### src/rtl/mk_pack_writer_if.sv
// Element-stream and FIFO-write signals of the pack writer, bundled as one interface.
// master is the writer's view; slave is the element producer / FIFO side.
interface mk_pack_writer_if #(
    parameter int LOG2_PEGS = 3,
    parameter int NUM_PES   = 8,
    parameter int LOG2_PES  = 3,
    parameter int DATA_TYPE = 8
);
    logic                           i_elem_valid;
    logic                           o_elem_ready;
    logic [DATA_TYPE-1:0]           i_elem_data;
    logic [LOG2_PES-1:0]            i_elem_col;
    logic                           i_elem_row_last;
    logic                           i_elem_seg_last;
    logic                           i_elem_blk_last;
    logic                           i_fifo_MK_full;
    logic                           o_fifo_wr_en;
    logic [DATA_TYPE*NUM_PES-1:0]   o_fifo_MK_data_in;
    logic [LOG2_PES*NUM_PES-1:0]    o_fifo_dest_in;
    logic [LOG2_PEGS*NUM_PES-1:0]   o_fifo_vn_in;
    logic [1:0]                     o_fifo_flag_in;

    modport master (
        input  i_elem_valid, i_elem_data, i_elem_col,
        input  i_elem_row_last, i_elem_seg_last, i_elem_blk_last,
        input  i_fifo_MK_full,
        output o_elem_ready, o_fifo_wr_en,
        output o_fifo_MK_data_in, o_fifo_dest_in, o_fifo_vn_in, o_fifo_flag_in
    );

    modport slave (
        output i_elem_valid, i_elem_data, i_elem_col,
        output i_elem_row_last, i_elem_seg_last, i_elem_blk_last,
        output i_fifo_MK_full,
        input  o_elem_ready, o_fifo_wr_en,
        input  o_fifo_MK_data_in, o_fifo_dest_in, o_fifo_vn_in, o_fifo_flag_in
    );
endinterface

### src/rtl/mk_pack_writer.sv
// Packs a stream of sparse elements into NUM_PES-lane FIFO words, one word per
// segment chunk, with per-lane dest/vn tags, a word flag and a one-word staging register.
module mk_pack_writer #(
    parameter int NUM_PEGS  = 8,
    parameter int LOG2_PEGS = 3,
    parameter int NUM_PES   = 8,
    parameter int LOG2_PES  = 3,
    parameter int DATA_TYPE = 8
) (
    input  logic                clk,
    input  logic                rst,
    mk_pack_writer_if.master    bus,
    output logic                o_seg_overflow
);
    localparam int DW    = DATA_TYPE * NUM_PES;
    localparam int TW    = LOG2_PES * NUM_PES;
    localparam int VW    = LOG2_PEGS * NUM_PES;
    localparam int CNT_W = LOG2_PEGS + 1;

    // Handshake: an element moves when i_elem_valid & o_elem_ready at a rising
    // edge; a staged word moves when o_fifo_wr_en is high at a rising edge.
    logic                   out_valid;
    logic [LOG2_PES-1:0]    lane_cnt;
    logic [LOG2_PEGS-1:0]   vn_cnt;
    logic [CNT_W-1:0]       word_cnt;

    logic [DATA_TYPE-1:0]   asm_data [NUM_PES];
    logic [LOG2_PES-1:0]    asm_dest [NUM_PES];
    logic [LOG2_PEGS-1:0]   asm_vn   [NUM_PES];

    logic [DW-1:0]          stg_data;
    logic [TW-1:0]          stg_dest;
    logic [VW-1:0]          stg_vn;
    logic [1:0]             stg_flag;

    logic                   accept;
    logic                   seg_end;
    logic                   row_end;
    logic                   blk_end;
    logic                   word_full;
    logic                   close;
    logic [1:0]             close_flag;
    logic [DW-1:0]          nxt_data;
    logic [TW-1:0]          nxt_dest;
    logic [VW-1:0]          nxt_vn;

    assign bus.o_elem_ready = !(out_valid && bus.i_fifo_MK_full);
    assign bus.o_fifo_wr_en = out_valid && !bus.i_fifo_MK_full;

    assign accept    = bus.i_elem_valid && bus.o_elem_ready;
    assign seg_end   = bus.i_elem_seg_last;
    assign row_end   = bus.i_elem_row_last || bus.i_elem_seg_last;
    assign blk_end   = bus.i_elem_seg_last && bus.i_elem_blk_last;
    assign word_full = (lane_cnt == LOG2_PES'(NUM_PES - 1));
    assign close     = accept && (word_full || seg_end);

    // Word as it would look with the offered element dropped into its lane;
    // lanes above lane_cnt are still zero from the previous clear.
    always_comb begin
        nxt_data = '0;
        nxt_dest = '0;
        nxt_vn   = '0;
        for (int i = 0; i < NUM_PES; i++) begin
            if (lane_cnt == LOG2_PES'(i)) begin
                nxt_data[i*DATA_TYPE +: DATA_TYPE] = bus.i_elem_data;
                nxt_dest[i*LOG2_PES  +: LOG2_PES]  = bus.i_elem_col;
                nxt_vn[i*LOG2_PEGS   +: LOG2_PEGS] = vn_cnt;
            end else begin
                nxt_data[i*DATA_TYPE +: DATA_TYPE] = asm_data[i];
                nxt_dest[i*LOG2_PES  +: LOG2_PES]  = asm_dest[i];
                nxt_vn[i*LOG2_PEGS   +: LOG2_PEGS] = asm_vn[i];
            end
        end
    end

    always_comb begin
        close_flag = 2'b01;
        if (blk_end)
            close_flag = 2'b11;
        else if (seg_end)
            close_flag = 2'b10;
        else if (row_end)
            close_flag = 2'b00;
    end

    always_ff @(posedge clk or negedge rst) begin
        if (!rst) begin
            out_valid      <= 1'b0;
            lane_cnt       <= '0;
            vn_cnt         <= '0;
            word_cnt       <= '0;
            o_seg_overflow <= 1'b0;
            stg_data       <= '0;
            stg_dest       <= '0;
            stg_vn         <= '0;
            stg_flag       <= 2'b00;
            for (int i = 0; i < NUM_PES; i++) begin
                asm_data[i] <= '0;
                asm_dest[i] <= '0;
                asm_vn[i]   <= '0;
            end
        end else begin
            if (accept) begin
                if (close) begin
                    lane_cnt <= '0;
                    for (int i = 0; i < NUM_PES; i++) begin
                        asm_data[i] <= '0;
                        asm_dest[i] <= '0;
                        asm_vn[i]   <= '0;
                    end
                end else begin
                    lane_cnt           <= lane_cnt + 1'b1;
                    asm_data[lane_cnt] <= bus.i_elem_data;
                    asm_dest[lane_cnt] <= bus.i_elem_col;
                    asm_vn[lane_cnt]   <= vn_cnt;
                end

                if (seg_end)
                    vn_cnt <= '0;
                else if (bus.i_elem_row_last)
                    vn_cnt <= (vn_cnt == LOG2_PEGS'(NUM_PEGS - 1)) ? '0 : vn_cnt + 1'b1;
            end

            // A closing word can only be accepted when the staging slot is free
            // or being written this same edge, so reloading never loses a word.
            if (close) begin
                out_valid <= 1'b1;
                stg_data  <= nxt_data;
                stg_dest  <= nxt_dest;
                stg_vn    <= nxt_vn;
                stg_flag  <= close_flag;
                word_cnt  <= seg_end ? '0 : word_cnt + 1'b1;
                if (word_cnt == CNT_W'(NUM_PEGS))
                    o_seg_overflow <= 1'b1;
            end else if (bus.o_fifo_wr_en) begin
                out_valid <= 1'b0;
            end
        end
    end

    assign bus.o_fifo_MK_data_in = stg_data;
    assign bus.o_fifo_dest_in    = stg_dest;
    assign bus.o_fifo_vn_in      = stg_vn;
    assign bus.o_fifo_flag_in    = stg_flag;
endmodule

### src/flat_wrapper.sv
// flat-port wrapper written by rule: the top's interface ports become plain ports
module mk_pack_writer_flat 
#(
    parameter int NUM_PEGS  = 8,
    parameter int LOG2_PEGS = 3,
    parameter int NUM_PES   = 8,
    parameter int LOG2_PES  = 3,
    parameter int DATA_TYPE = 8
)
  (clk, rst, o_seg_overflow, bus_i_elem_valid, bus_i_elem_data, bus_i_elem_col, bus_i_elem_row_last, bus_i_elem_seg_last, bus_i_elem_blk_last, bus_i_fifo_MK_full, bus_o_elem_ready, bus_o_fifo_wr_en, bus_o_fifo_MK_data_in, bus_o_fifo_dest_in, bus_o_fifo_vn_in, bus_o_fifo_flag_in);
  mk_pack_writer_if #(.LOG2_PEGS(LOG2_PEGS), .NUM_PES(NUM_PES), .LOG2_PES(LOG2_PES), .DATA_TYPE(DATA_TYPE)) bus_i ();
  input  logic clk;
  input  logic rst;
  output logic o_seg_overflow;
  input wire logic [$bits(bus_i.i_elem_valid)-1:0] bus_i_elem_valid;
  input wire logic [$bits(bus_i.i_elem_data)-1:0] bus_i_elem_data;
  input wire logic [$bits(bus_i.i_elem_col)-1:0] bus_i_elem_col;
  input wire logic [$bits(bus_i.i_elem_row_last)-1:0] bus_i_elem_row_last;
  input wire logic [$bits(bus_i.i_elem_seg_last)-1:0] bus_i_elem_seg_last;
  input wire logic [$bits(bus_i.i_elem_blk_last)-1:0] bus_i_elem_blk_last;
  input wire logic [$bits(bus_i.i_fifo_MK_full)-1:0] bus_i_fifo_MK_full;
  output wire logic [$bits(bus_i.o_elem_ready)-1:0] bus_o_elem_ready;
  output wire logic [$bits(bus_i.o_fifo_wr_en)-1:0] bus_o_fifo_wr_en;
  output wire logic [$bits(bus_i.o_fifo_MK_data_in)-1:0] bus_o_fifo_MK_data_in;
  output wire logic [$bits(bus_i.o_fifo_dest_in)-1:0] bus_o_fifo_dest_in;
  output wire logic [$bits(bus_i.o_fifo_vn_in)-1:0] bus_o_fifo_vn_in;
  output wire logic [$bits(bus_i.o_fifo_flag_in)-1:0] bus_o_fifo_flag_in;
  assign bus_i.i_elem_valid = bus_i_elem_valid;
  assign bus_i.i_elem_data = bus_i_elem_data;
  assign bus_i.i_elem_col = bus_i_elem_col;
  assign bus_i.i_elem_row_last = bus_i_elem_row_last;
  assign bus_i.i_elem_seg_last = bus_i_elem_seg_last;
  assign bus_i.i_elem_blk_last = bus_i_elem_blk_last;
  assign bus_i.i_fifo_MK_full = bus_i_fifo_MK_full;
  assign bus_o_elem_ready = bus_i.o_elem_ready;
  assign bus_o_fifo_wr_en = bus_i.o_fifo_wr_en;
  assign bus_o_fifo_MK_data_in = bus_i.o_fifo_MK_data_in;
  assign bus_o_fifo_dest_in = bus_i.o_fifo_dest_in;
  assign bus_o_fifo_vn_in = bus_i.o_fifo_vn_in;
  assign bus_o_fifo_flag_in = bus_i.o_fifo_flag_in;
  mk_pack_writer #(.NUM_PEGS(NUM_PEGS), .LOG2_PEGS(LOG2_PEGS), .NUM_PES(NUM_PES), .LOG2_PES(LOG2_PES), .DATA_TYPE(DATA_TYPE)) u_core (.clk(clk), .rst(rst), .bus(bus_i), .o_seg_overflow(o_seg_overflow));
endmodule
### config.mk
export PLATFORM = asap7
export DESIGN_NAME = mk_pack_writer_flat
export DESIGN_NICKNAME = d
export VERILOG_FILES = /design/src/rtl/mk_pack_writer_if.sv /design/src/rtl/mk_pack_writer.sv /design/src/flat_wrapper.sv
export SDC_FILE = /design/constraint.sdc
export NUM_CORES = 1
export LEC_CHECK = 0
export ABC_AREA = 1
export BUFFER_PORTS_ARGS = -buffer_cell BUFx2_ASAP7_75t_R
export CORE_MARGIN = 1.5
export CORE_UTILIZATION = 55
export CORNER = BC
export CTS_CLUSTER_SIZE = 28
export DETAILED_ROUTE_END_ITERATION = 8
export PLACE_DENSITY_LB_ADDON = 0.1
export SYNTH_ARGS = -nofsm -noshare
export SYNTH_HDL_FRONTEND = slang
export SYNTH_SLANG_ARGS = --single-unit
### constraint.sdc
# times in ps, capacitances in fF
create_clock -name clk -period 197 [get_ports clk]
set_input_delay 9.85 -clock clk [delete_from_list [all_inputs] [get_ports clk]]
set_output_delay 9.85 -clock clk [all_outputs]
set_load 2 [all_outputs]
# Word level (Yosys, flattened, before mapping)
# Cells that the tools add are included.
# totals
regBits	238
in_bits	18
# op_classes
addsub	3
n_lt_le_gt_ge	2
n_eq_ne	9
muxes	44
bitwise_logic	1
n_reduce_logical	15
# ops
op	count
2-to-1 mux 8 bit	9
bitwise mux 64 bit	1
2-to-1 mux 64 bit	1
2-to-1 mux 3 bit	21
bitwise mux 24 bit	2
2-to-1 mux 24 bit	2
demux 8 bit (select 3 bit)	1
equality test 3 bit, second input constant	5
demux 3 bit (select 3 bit)	1
adder 3 x 1 -> 3 bit, second input constant	2
equality test 3 x 2 -> 1 bit, second input constant	2
logical AND 1 bit	6
adder 4 x 1 -> 4 bit, second input constant	1
equality test 4 bit, second input constant	1
>= comparator 4 bit, second input constant	1
< comparator 4 x 1 -> 1 bit, second input constant	1
2-to-1 mux 2 bit	2
2-to-1 mux 4 bit	1
NOT 3 -> 4 bit	1
AND reduction 2 bit	2
nonzero test 2 bit	2
equality test 3 x 1 -> 1 bit, second input constant	1
logical NOT 3 bit	1
2-to-1 mux 1 bit	3
2 further kinds	4

# Depth between registers and ports, before layout
# Gate-level depths: netlist of run 1.
# logic_depth
depth_word	7
mapped_depth	8
ltp_nobuf	6

# Worst setup path before layout of run 1
# No wires, ideal clock.
# synth_path
path_type	register to register
from	register u_core.lane_cnt[0]
to	register u_core.asm_dest[12] (netlist name)
arrival_ps	175.7
path_slack_ps	6.2
stages_incl_launch_ff	9
period_less_slack_ps	190.8
cell_sequence	DFFASRHQNx1 > BUFx4f > NOR2x2 > AOI21x1 > BUFx3 > NOR2x2 > BUFx4f > BUFx6f > OAI21x1
# synth_via
elab_chain_len	7
elab_cells_between_ends	11
classes_between	order compare: 2; eq/ne: 1; mux: 4; bitwise: 1; reduce/logical: 3
# synth_rtl
element	line_no	source
from (decl)	mk_pack_writer.sv:23	logic [LOG2_PES-1:0] lane_cnt;
from (signal assigned)	mk_pack_writer.sv:112	lane_cnt <= lane_cnt + 1'b1;
NOT 3 -> 4 bit (implied by the code)	mk_pack_writer.sv:114	asm_dest[lane_cnt] <= bus.i_elem_col;
>= comparator 4 bit (implied by the code) / < comparator 4 x 1 -> 1 bit (equally long branches)	mk_pack_writer.sv:114	
logical AND 1 bit (implied by the code)	mk_pack_writer.sv:114	
2-to-1 mux 3 bit (implied by the code)	mk_pack_writer.sv:114	
demux 3 bit (select 3 bit)	mk_pack_writer.sv:114	
bitwise mux 24 bit	mk_pack_writer.sv:114	
2-to-1 mux 24 bit *	mk_pack_writer.sv:104	if (close) begin
to (signal, indexed assignment)	mk_pack_writer.sv:114	
to (decl)	mk_pack_writer.sv:28	logic [LOG2_PES-1:0] asm_dest [NUM_PES];
# Every way passes the cells marked *; elsewhere a longest branch is shown, timed or not.
# A chain may end at the register's enable or synchronous reset.

# Worst setup path after layout of run 1
# layout_path
from	register u_core.out_valid
to	register u_core.asm_data[41] (netlist name)
# layout_via
elab_chain_len	5
# layout_rtl
element	line_no	source
from (decl)	mk_pack_writer.sv:22	logic out_valid;
from (signal assigned)	mk_pack_writer.sv:88	out_valid <= 1'b0;
from (signal assigned)	mk_pack_writer.sv:127	out_valid <= 1'b1;
from (signal assigned)	mk_pack_writer.sv:136	out_valid <= 1'b0;
logical AND 1 bit *	mk_pack_writer.sv:47	assign bus.o_elem_ready = !(out_valid && bus.i_fifo_MK_full);
logical NOT 1 bit *	mk_pack_writer.sv:47	
logical AND 1 bit *	mk_pack_writer.sv:50	assign accept = bus.i_elem_valid && bus.o_elem_ready;
logical AND 1 bit	mk_pack_writer.sv:55	assign close = accept && (word_full || seg_end);
2-to-1 mux 64 bit	mk_pack_writer.sv:104	
to (signal, indexed assignment)	mk_pack_writer.sv:113	asm_data[lane_cnt] <= bus.i_elem_data;
to (decl)	mk_pack_writer.sv:27	logic [DATA_TYPE-1:0] asm_data [NUM_PES];
# Marks and branches as above.

==> run summary, run 1 <==
Placed Instance Area = 222 µm²
CP Cell Sequence = INVx1 -> AOI21x1 -> BUFx6f -> BUFx6f -> NAND3x1 -> OAI21x1
# IOs = 135
status = complete, but fails checks
final wirelength = 4120 µm
die width = 21.8 µm
peak supply drop = 9.38 mV
CP most frequent cell = BUFx6f
CTS buffer count = 28
mean post-synth cell area = 0.144 µm²
vias = 13100
register area = 90.2 µm²
Final WS setup = -1.74 ps
Routed wire per std cell = 2.07 µm
vias per inst = 6.58
hold_sp = bus_i_elem_data[5]
core box area = 349 µm²
Fill cells = 1854
warnings from Yosys = 1
Final nets = 1852
die height = 21.8 µm
Syn-to-layout area delta = 21.8%
post-route cell area = 236 µm²
final setup violating endpoints = 5
worst reg2reg path depth = 6
area occupied by multi-input gates = 85.6 µm²
Worst EP required = 263 ps
share of layout cells above drive strength 1 = 21.6%
Sinks on Clock Net = 238
drc violations = 0
WP data arrival = 264 ps
CP Class = flip-flop to flip-flop
Critical Path End = u_core.asm_data[41]
post-synthesis sequential area ratio = 46.6%
Initial Util = 55.4%
Clock Latency Late Sink = 74 ps
reg2reg start = u_core.out_valid
main area contributors after synthesis = DFFASRHQNx1, OAI21x1, NAND2x1
Rows = 69
Final Wtd Congestion = 0.547
Rel. slew slack = 56.5%
post-synth top area share = 46.6%
worst reg-to-reg setup slack = -2 ps
Ant. Diodes = 0
FFs w/ async S/R, synth = 100%
Worst Setup Start Kind = flip-flop
fmax = 5030 MHz
Mapped Area = 193 µm²
max incr delay on CP = 43 ps
worst path bufs/invs = 3
max-cap violations = 0
worst-case clock buffer depth = 3
most frequent cell after synthesis = DFFASRHQNx1
post-synth cell types = 25
H-tree Lvls = 1
initial DRC count = 301
CTS tree = built
largest net degree at the start of global routing = 47
worst min-delay path class = input pin to flip-flop
clock slew at reported path FFs = 13 ps
CP Depth = 6
minimum clock period = 199 ps
port bufs = 134
vias in the first global route = 12100
CP endpoint kind = flip-flop
Tcrit/Tclk final = 101%
Cell Pwr Density = 27200 mW/mm²
CTS Root Cell = BUFx4
die area = 473 µm²
CP Max Fanout = 23
P_leak = 116 nW
Post-synth top flop = DFFASRHQNx1
Slew Viols, Final = 0
flops & latches, synth = 238
grt ovf = 0
Post-DP HPWL = 2940 µm
synth cell count leaders = DFFASRHQNx1, INVx1, NAND2x1, OAI21x1, NOR2x1
r2r endpoint = u_core.asm_data[41]
failing checks = negative setup slack
Post-Synthesis Cells = 1347
Worst path slowest cell = DFFASRHQNx1
Largest delay share family, worst path = buffers and inverters
Tot GR Track Use = 10.4%
worst slew pin tran = 139 ps
first-pass GRT wire length = 6490 µm
area leader, netlist = DFFASRHQNx1
Sum Neg Setup Slack = -4.58 ps
final hold vios = 0
crit path launch = u_core.out_valid
Post-DRT Antenna Nets = 0
Pre-Repair DR Iteration Count = 3
Worst Skew = 5.38 ps
## what timing repair did
item	CTS	global route
setup endpoints to repair	0	162
setup buffers	0	8
resized for setup	0	9
hold endpoints to repair	417	0
hold buffers	66	0
## area by class of cell
| cell class | instances | area share [%] |
|---|---|---|
| Multi-Input combinational cell | 783 | 36.3 |
| Sequential cell | 238 | 38.3 |
| Tie cell | 238 | 4.42 |
| Tap cell | 138 | 1.71 |
| Inverter | 238 | 4.44 |
| Clock inverter | 1 | 0.0433 |
| Timing Repair Buffer | 307 | 11.7 |
| Clock buffer | 50 | 3.10 |
## metrics by stage
| step | total power [mW] | cells | utilization, % | setup slack, ps | hold slack (ps) |
|---|---|---|---|---|---|
| final | 6.40 | 1993 | 67.5 | -1.74 | 2.96 |
| after global routing | 6.64 | 1993 | 67.5 | -7.34 | 0.441 |
| after CTS | 6.39 | 1984 | 67.1 | 0.741 | 0.183 |
| after detailed placement | 4.79 | 1867 | 63.6 | 2.12 | 19.8 |
| after global placement | 4.77 | 1867 | 63.6 | 3.26 | 21.1 |
| after floorplan | 4.11 | 1584 | - | 6.16 | -7.05 |
## kinds of logic (layout without fill, tap and decap cells)
family,Yosys count,count (layout),synth area share (%)
AO/OA/AOI/OAI,294,294,17.7
XOR/XNOR,1,1,0.0829
buffers and inverters,325,596,9.19
flip-flops,238,238,46.6
other,1,238,0.0226
AND/OR/NAND/NOR,488,488,26.4
## tightest hold or removal path, delay by kind of cell
kind	cells	cell delay, ps
AOI/OAI and AO/OA	2	20
buffers and inverters	4	57
## worst min-delay path by stage
| stage | to | slack (ps) | depth (start not counted) |
|---|---|---|---|
| final | u_core.bus.o_fifo_MK_data_in[61] | 3 | 6 |
| after global routing | u_core.out_valid | 0.4 | 7 |
| after CTS | u_core.bus.o_fifo_MK_data_in[61] | 0.2 | 6 |
| after detailed placement | u_core.asm_data[22] | 20 | 1 |
| after global placement | u_core.asm_data[22] | 21 | 1 |
| after floorplan | u_core.asm_data[0] | -7 | 0 |
## placed cells by master, fill, tap and decap left out, types with 29 or more instances in the layout
cell type | Yosys | layout
DFFASRHQNx1 | 238 | 238
TIEHIx1 | 1 | 238
INVx1 | 236 | 236
BUFx2 | 54 | 211
NAND2x1 | 199 | 199
OAI21x1 | 166 | 166
NOR2x1 | 132 | 132
AOI21x1 | 112 | 112
NAND3x1 | 87 | 86
BUFx3 | 21 | 50
BUFx6f | 5 | 48
BUFx8 | 0 | 35
AND2x2 | 29 | 29
## state kept, by name, indices dropped and copies added (netlist names)
name and cells:
u_core.asm_dest 24, u_core.o_seg_overflow 1, u_core.bus.o_fifo_MK_data_in 64, u_core.out_valid 1, u_core.asm_vn 24, u_core.word_cnt 4
u_core.lane_cnt 3, u_core.vn_cnt 3, u_core.bus.o_fifo_dest_in 24, u_core.bus.o_fifo_flag_in 2, u_core.bus.o_fifo_vn_in 24, u_core.asm_data 64
## per-layer routing
metal / track usage (%) / up-vias / wire (µm)
M1: - / 4902 / -
M2: 25.0 / 7355 / 1520
M3: 21.9 / 738 / 2090
M4: 2.13 / 125 / 417
M5: 1.76 / 0 / 97
M6: 0 / 0 / 0
M7: 0 / - / 0
## where the power goes
group	switching [mW]	internal, mW	total, mW
Sequential	0.190	1.86	2.05
Clock	0.656	0.917	1.57
Combinational	1.78	1.00	2.79
No activity file was read; power rests on OpenSTA's default activity.
==> run 2, diff against run 1 <==
Clock period 197 ps to 200 ps, I/O delays scaled along.
==> run 2 against run 1 <==
  * The run still ends with negative setup slack unresolved
  * Cell count is 0.20% higher
  * Total power hardly changed
  * Via count down 0.27%
  * Count of clock-buffer cells in the layout up 2
  * Global-route usage increased by 0.050 points
  * Setup slack improved by 0.89 ps
  * Routed wire length rose by 0.19%
  * Combinational power about the same
  * Sequential power is essentially flat
  * Critical endpoint is now u_core.bus.o_fifo_vn_in[16]
  * Largest cell class unchanged
  * Highest routed layer unchanged
==> run summary, run 2 (same netlist as run 1, synthesis figures left out) <==
status = complete, but fails checks (unchanged)
failing checks = negative setup slack (unchanged)
RSZ-0062 raised after global routing = false
final hold vios = 0 (unchanged)
max-cap violations = 0 (unchanged)
CP Cell Sequence = BUFx6f -> NOR2x2 -> AOI21x1 -> NOR2x2 -> BUFx24 -> OAI21x1 -> NAND2x1 (was INVx1 -> AOI21x1 -> BUFx6f -> BUFx6f -> NAND3x1 -> OAI21x1)
Tot GR Track Use = 10.5% (was 10.4%)
Design Power = 6.41 mW (was 6.40 mW)
worst path bufs/invs = 2 (was 3)
minimum clock period = 201 ps (was 199 ps)
Cell Pwr Density = 27200 mW/mm² (about the same)
drc violations = 0 (unchanged)
vias in the first global route = 12100 (about the same)
vias = 13100 (about the same)
Post-DRT Antenna Nets = 0 (unchanged)
peak supply drop = 8.90 mV (was 9.38 mV)
grt ovf = 0 (unchanged)
Post-DP HPWL = 2930 µm (was 2940 µm)
# IOs = 135 (unchanged)
dpl cells = 1860 (was 1867)
P_leak = 117 nW (was 116 nW)
CP most frequent cell = NOR2x2 (was BUFx6f)
Worst Skew = 5.84 ps (was 5.38 ps)
port bufs = 134 (unchanged)
largest net degree at the start of global routing = 54 (was 47)
CTS buffer count = 28 (unchanged)
Syn-to-layout area delta = 21.9% (was 21.8%)
WHS = 6.17 ps (was 2.96 ps)
core box area = 349 µm² (unchanged)
Pre-Repair DR Iteration Count = 4 (was 3)
Worst Setup Start Kind = flip-flop (unchanged)
CTS Root Cell = BUFx4 (unchanged)
M2 WL = 1530 µm (was 1520 µm)
final wirelength = 4130 µm (was 4120 µm)
Final WS setup = -0.845 ps (was -1.74 ps)
Tcrit/Tclk final = 100% (was 101%)
die height = 21.8 µm (unchanged)
share of layout cells above drive strength 1 = 21.8% (was 21.6%)
Rel. slew slack = 67.7% (was 56.5%)
Slew Viols, Final = 0 (unchanged)
worst-case clock buffer depth = 3 (unchanged)
Clock Latency Late Sink = 74 ps (about the same)
worst min-delay path class = input pin to flip-flop (unchanged)
die width = 21.8 µm (unchanged)
Final Wtd Congestion = 0.548 (was 0.547)
Sum Neg Setup Slack = -2.69 ps (was -4.58 ps)
CP Class = flip-flop to flip-flop (unchanged)
Non-Filler Instances = 1997 (was 1993)
final setup violating endpoints = 5 (unchanged)
worst slew pin tran = 103 ps (was 139 ps)
fmax = 4980 MHz (was 5030 MHz)
WP data arrival = 259 ps (was 264 ps)
M4 wire len = 404 µm (was 417 µm)
max incr delay on CP = 43 ps (about the same)
Initial Util = 55.4% (unchanged)
first-pass GRT wire length = 6570 µm (was 6490 µm)
Largest delay share family, worst path = flip-flops (was buffers and inverters)
Ant. Diodes = 0 (unchanged)
Sinks on Clock Net = 238 (unchanged)
CP endpoint kind = flip-flop (unchanged)
die area = 473 µm² (unchanged)
H-tree Lvls = 1 (unchanged)
initial DRC count = 266 (was 301)
Rows = 69 (unchanged)
vias per inst = 6.55 (was 6.58)
wire length on M3 = 2110 µm (was 2090 µm)
Final nets = 1855 (was 1852)
CTS tree = built (unchanged)
Routed wire per std cell = 2.07 µm (about the same)
Worst EP required = 258 ps (was 263 ps)
Worst path slowest cell = DFFASRHQNx1 (unchanged)
clock slew at reported path FFs = 13 ps (about the same)
worst reg-to-reg setup slack = -0.8 ps (was -2 ps)
CP Max Fanout = 40 (was 23)
most frequent cells in the layout = DFFASRHQNx1, TIEHIx1, INVx1 (unchanged)
run 2: area by class of cell:
cell class / count / area, µm²
fillers: 1839 / 113
flip-flops and latches: 238 / 90.2
multi-input cells: 783 / 85.6
repair buffers: 310 / 27.2
inverters: 238 / 10.5
tie cells: 238 / 10.4
clock buffers: 52 / 7.87
well taps: 138 / 4.02
run 2: path summary, 6_finish.rpt:
path                            cells past startpoint                start                     endpoint
worst max-delay path                                7   u_core.lane_cnt[1]  u_core.bus.o_fifo_vn_in[16]
worst min-delay path                                7   bus_i_fifo_MK_full            u_core.asm_vn[12]
worst max register to register                      7   u_core.lane_cnt[1]  u_core.bus.o_fifo_vn_in[16]
worst min register to register                      1  u_core.asm_dest[18]          u_core.asm_dest[18]
max in group asynchronous                           7                  rst          u_core.asm_dest[13]
min in group asynchronous                           6                  rst          u_core.asm_data[17]
run 2: power by group:
part	switching [mW]	internal, mW
Combinational	1.76	1.00
Sequential	0.192	1.83
Clock	0.647	0.982
run 2: metrics by stage:
step           worst slack [ps]  utilization, %  instance area [µm²]
2_1_floorplan              9.16               -                  204
3_3_place_gp               4.23            63.4                  221
3_5_place_dp               2.96            63.4                  221
4_1_cts                    5.57            67.4                  235
5_1_grt                   0.805            67.5                  236
6_report                 -0.845            67.5                  236
run 2: timing repair:
item | CTS | global route
setup buffers | 2 | 6
setup endpoints to repair | 6 | 12
gates cloned | 0 | 0
resized for setup | 0 | 2
endpoints found under the hold margin | 399 | 0
hold buffers | 77 | 0
run 2: worst reg2reg max path, delay by kind of cell, from the launching register on:
family	cells	stage delay, ps
buffers and inverters	2	42
DFF	1	43
AOI/OAI and AO/OA	2	63
and+or+nand+nor	3	37
run 2: per-layer routing:
| layer | track usage (%) | vias up | part of all wire [%] |
|---|---|---|---|
| M1 | - | 4910 | - |
| M2 | 25.2 | 7384 | 37 |
| M3 | 21.8 | 690 | 51 |
| M4 | 2.55 | 101 | 9.8 |
| M5 | 1.52 | 0 | 2.0 |
| M6 | 0 | 0 | 0 |
| M7 | 0 | - | 0 |
==> run 3, diff against run 2 <==
Settings changed: ABC_CLOCK_PERIOD_IN_PS from default to 200, BUFFER_PORTS_ARGS -buffer_cell BUFx2_ASAP7_75t_R to default, CTS_CLUSTER_DIAMETER from default to 15, DONT_BUFFER_PORTS from default to 1.
==> run 3 against run 2 <==
  * The flow finishes with violations (max-slew violations, negative setup slack)
  * Sequential cell count is the same
  * Combinational power fell by 8.3%
  * Routed wire length down 1.3%
  * First-iteration DRC count decreased by 3.0%
  * Sequential share of layout area grew 2.5 points
  * Die area unchanged
  * Clock power down 49%
  * Count of clock-buffer cells in the layout down 39
  * Non-clock buffer count is 128 lower
  * Sequential power is essentially flat
  * Register-to-register slack about the same
==> run summary, run 3 (same netlist as run 1, synthesis figures left out) <==
final core utilization = 63.4% (was 67.5%)
Final WS setup = -1.91 ps (was -0.845 ps)
failing checks = max-slew violations, negative setup slack (was negative setup slack)
largest net degree at the start of global routing = 239 (was 54)
Routed wire per std cell = 2.22 µm (was 2.07 µm)
drc violations = 0 (unchanged)
core box area = 349 µm² (unchanged)
H-tree Lvls = 1 (unchanged)
die area = 473 µm² (unchanged)
CTS tree = built (unchanged)
CP endpoint kind = flip-flop (unchanged)
CP Class = flip-flop to flip-flop (unchanged)
Worst EP required = 254 ps (was 258 ps)
vias per inst = 6.79 (was 6.55)
fmax = 4950 MHz (was 4980 MHz)
Tcrit/Tclk final = 101% (was 100%)
CTS buffer count = 12 (was 28)
Slew Viols, Final = 53 (was 0)
status = complete, but fails checks (unchanged)
worst min-delay path class = input pin to flip-flop (unchanged)
clock group share of total power = 15.5% (was 25.4%)
Pre-Repair DR Iteration Count = 6 (was 4)
Post-DP HPWL = 2800 µm (was 2930 µm)
most frequent cells in the layout = DFFASRHQNx1, TIEHIx1, INVx1 (unchanged)
CP Max Fanout = 28 (was 40)
# IOs = 135 (unchanged)
vias in the first global route = 11000 (was 12100)
first-pass GRT wire length = 6310 µm (was 6570 µm)
max-cap violations = 0 (unchanged)
P_leak = 105 nW (was 117 nW)
Initial Util = 55.4% (unchanged)
clock slew at reported path FFs = 24 ps (was 13 ps)
Worst Skew = 5.89 ps (was 5.84 ps)
worst reg-to-reg setup slack = -2 ps (was -0.8 ps)
die height = 21.8 µm (unchanged)
Clock Latency Late Sink = 69 ps (was 74 ps)
final hold vios = 0 (unchanged)
r2r endpoint = u_core.bus.o_fifo_dest_in[8] (was u_core.bus.o_fifo_vn_in[16])
final setup violating endpoints = 5 (unchanged)
Ant. Diodes = 0 (unchanged)
Syn-to-layout area delta = 14.4% (was 21.9%)
P_int = 2.91 mW (was 3.81 mW)
final wirelength = 4070 µm (was 4130 µm)
Switching Fraction = 45.8% (was 40.6%)
worst reg2reg path depth = 7 (unchanged)
port bufs = 0 (was 134)
minimum clock period = 202 ps (was 201 ps)
grt ovf = 0 (unchanged)
initial DRC count = 258 (was 266)
Worst Setup Start Kind = flip-flop (unchanged)
Final Wtd Congestion = 0.553 (was 0.548)
reg2reg start = u_core.lane_cnt[1] (unchanged)
Post-DRT Antenna Nets = 0 (unchanged)
worst slew pin tran = 373 ps (was 103 ps)
share of layout cells above drive strength 1 = 14.2% (was 21.8%)
hold_sp = bus_i_elem_data[2] (was bus_i_fifo_MK_full)
hold endpoint = u_core.bus.o_fifo_MK_data_in[58] (was u_core.asm_vn[12])
CTS Root Cell = BUFx4 (unchanged)
Fill cells = 1909 (was 1839)
Rows = 69 (unchanged)
net switching power = 2.46 mW (was 2.60 mW)
Rel. slew slack = -16.5% (was 67.7%)
Tot GR Track Use = 10.2% (was 10.5%)
Final nets = 1711 (was 1855)
die width = 21.8 µm (unchanged)
Sinks on Clock Net = 238 (unchanged)
worst-case clock buffer depth = 3 (unchanged)
vias = 12400 (was 13100)
peak supply drop = 8.52 mV (was 8.90 mV)
Seq pwr share = 37.4% (was 31.5%)
WP data arrival = 256 ps (was 259 ps)
logic gate share of total power = 47.1% (was 43.1%)
Sum Neg Setup Slack = -4.50 ps (was -2.69 ps)
Cell Pwr Density = 24200 mW/mm² (was 27200 mW/mm²)
worst hold stages = 6 (was 7)
==> run 3: cell count changes in the layout (fill, tap and decap cells not counted), moves of 2 or more <==
cell,before,now
BUFx2,221,84
BUFx8,36,10
BUFx6f,48,39
BUFx12f,0,5
BUFx4f,0,4
BUFx3,50,47
BUFx12,2,0
==> run 3: critical path, cell delays in order (launching register included) <==
cell	delay (ps)
DFFASRHQNx1	45
BUFx6f	19
INVx1	17
NAND3x1	14
BUFx6f	22
NOR2x1	25
AOI21x1	11
AOI21x1	10
==> run 3: worst max-delay path by stage <==
stage / from / endpoint / cells past startpoint
final: u_core.lane_cnt[1] / u_core.bus.o_fifo_dest_in[8] / 7
after global routing: u_core.lane_cnt[0] / u_core.word_cnt[3] / 8
after CTS: u_core.lane_cnt[1] / u_core.bus.o_fifo_flag_in[0] / 7
after detailed placement: u_core.lane_cnt[0] / u_core.asm_vn[15] / 6
after global placement: u_core.lane_cnt[0] / u_core.asm_data[54] / 6
after floorplan: u_core.lane_cnt[0] / u_core.asm_dest[12] / 8
==> run 3: area by class of cell <==
cell class,count,area (µm²),share of cell area [%]
sequential,238,90.2,40.8
multi-input combinational,783,85.6,38.7
timing repair buffer,182,18.4,8.33
inverter,238,10.5,4.73
tie,238,10.4,4.70
tap,138,4.02,1.82
clock buffer,13,2.06,0.929
clock inverter,1,0.190,0.0856
==> run 3: stage by stage <==
stage | std cells | power [mW] | cell area [µm²] | setup slack, ps | hold slack [ps]
floorplan | 1584 | 4.05 | 204 | 9.16 | -6.90
global placement | 1718 | 4.38 | 210 | -2.58 | 5.06
detailed placement | 1718 | 4.40 | 210 | -5.36 | 3.37
CTS | 1814 | 5.30 | 219 | 4.99 | -71.0
global route | 1831 | 5.57 | 221 | -1.29 | 1.17
finish | 1831 | 5.36 | 221 | -1.91 | 0.899
==> run 3: power groups by stage <==
stage / logic (mW) / clock network (mW) / registers [mW]
floorplan: 2.03 / 0 / 2.02
global placement: 2.31 / 0 / 2.06
detailed placement: 2.33 / 0 / 2.07
CTS: 2.45 / 0.840 / 2.00
global route: 2.66 / 0.882 / 2.03
finish: 2.53 / 0.832 / 2.01
==> run 3: timing repair <==
| action | 4_1_cts | 5_1_grt |
|---|---|---|
| pin swaps | 0 | 2 |
| hold buffers | 78 | 6 |
| gates cloned | 0 | 3 |
| endpoints found under the hold margin | 475 | 238 |
| endpoints found under the setup margin | 79 | 89 |
| resized for setup | 0 | 16 |
| setup buffers | 4 | 7 |
==> run 3: metal layers <==
layer | track usage [%] | share of wire (%) | wire (µm)
M2 | 25.0 | 38 | 1530
M3 | 20.7 | 50 | 2050
M4 | 2.63 | 9.9 | 402
M5 | 1.46 | 2.3 | 93
M6 | 0 | 0 | 0
M7 | 0 | 0 | 0
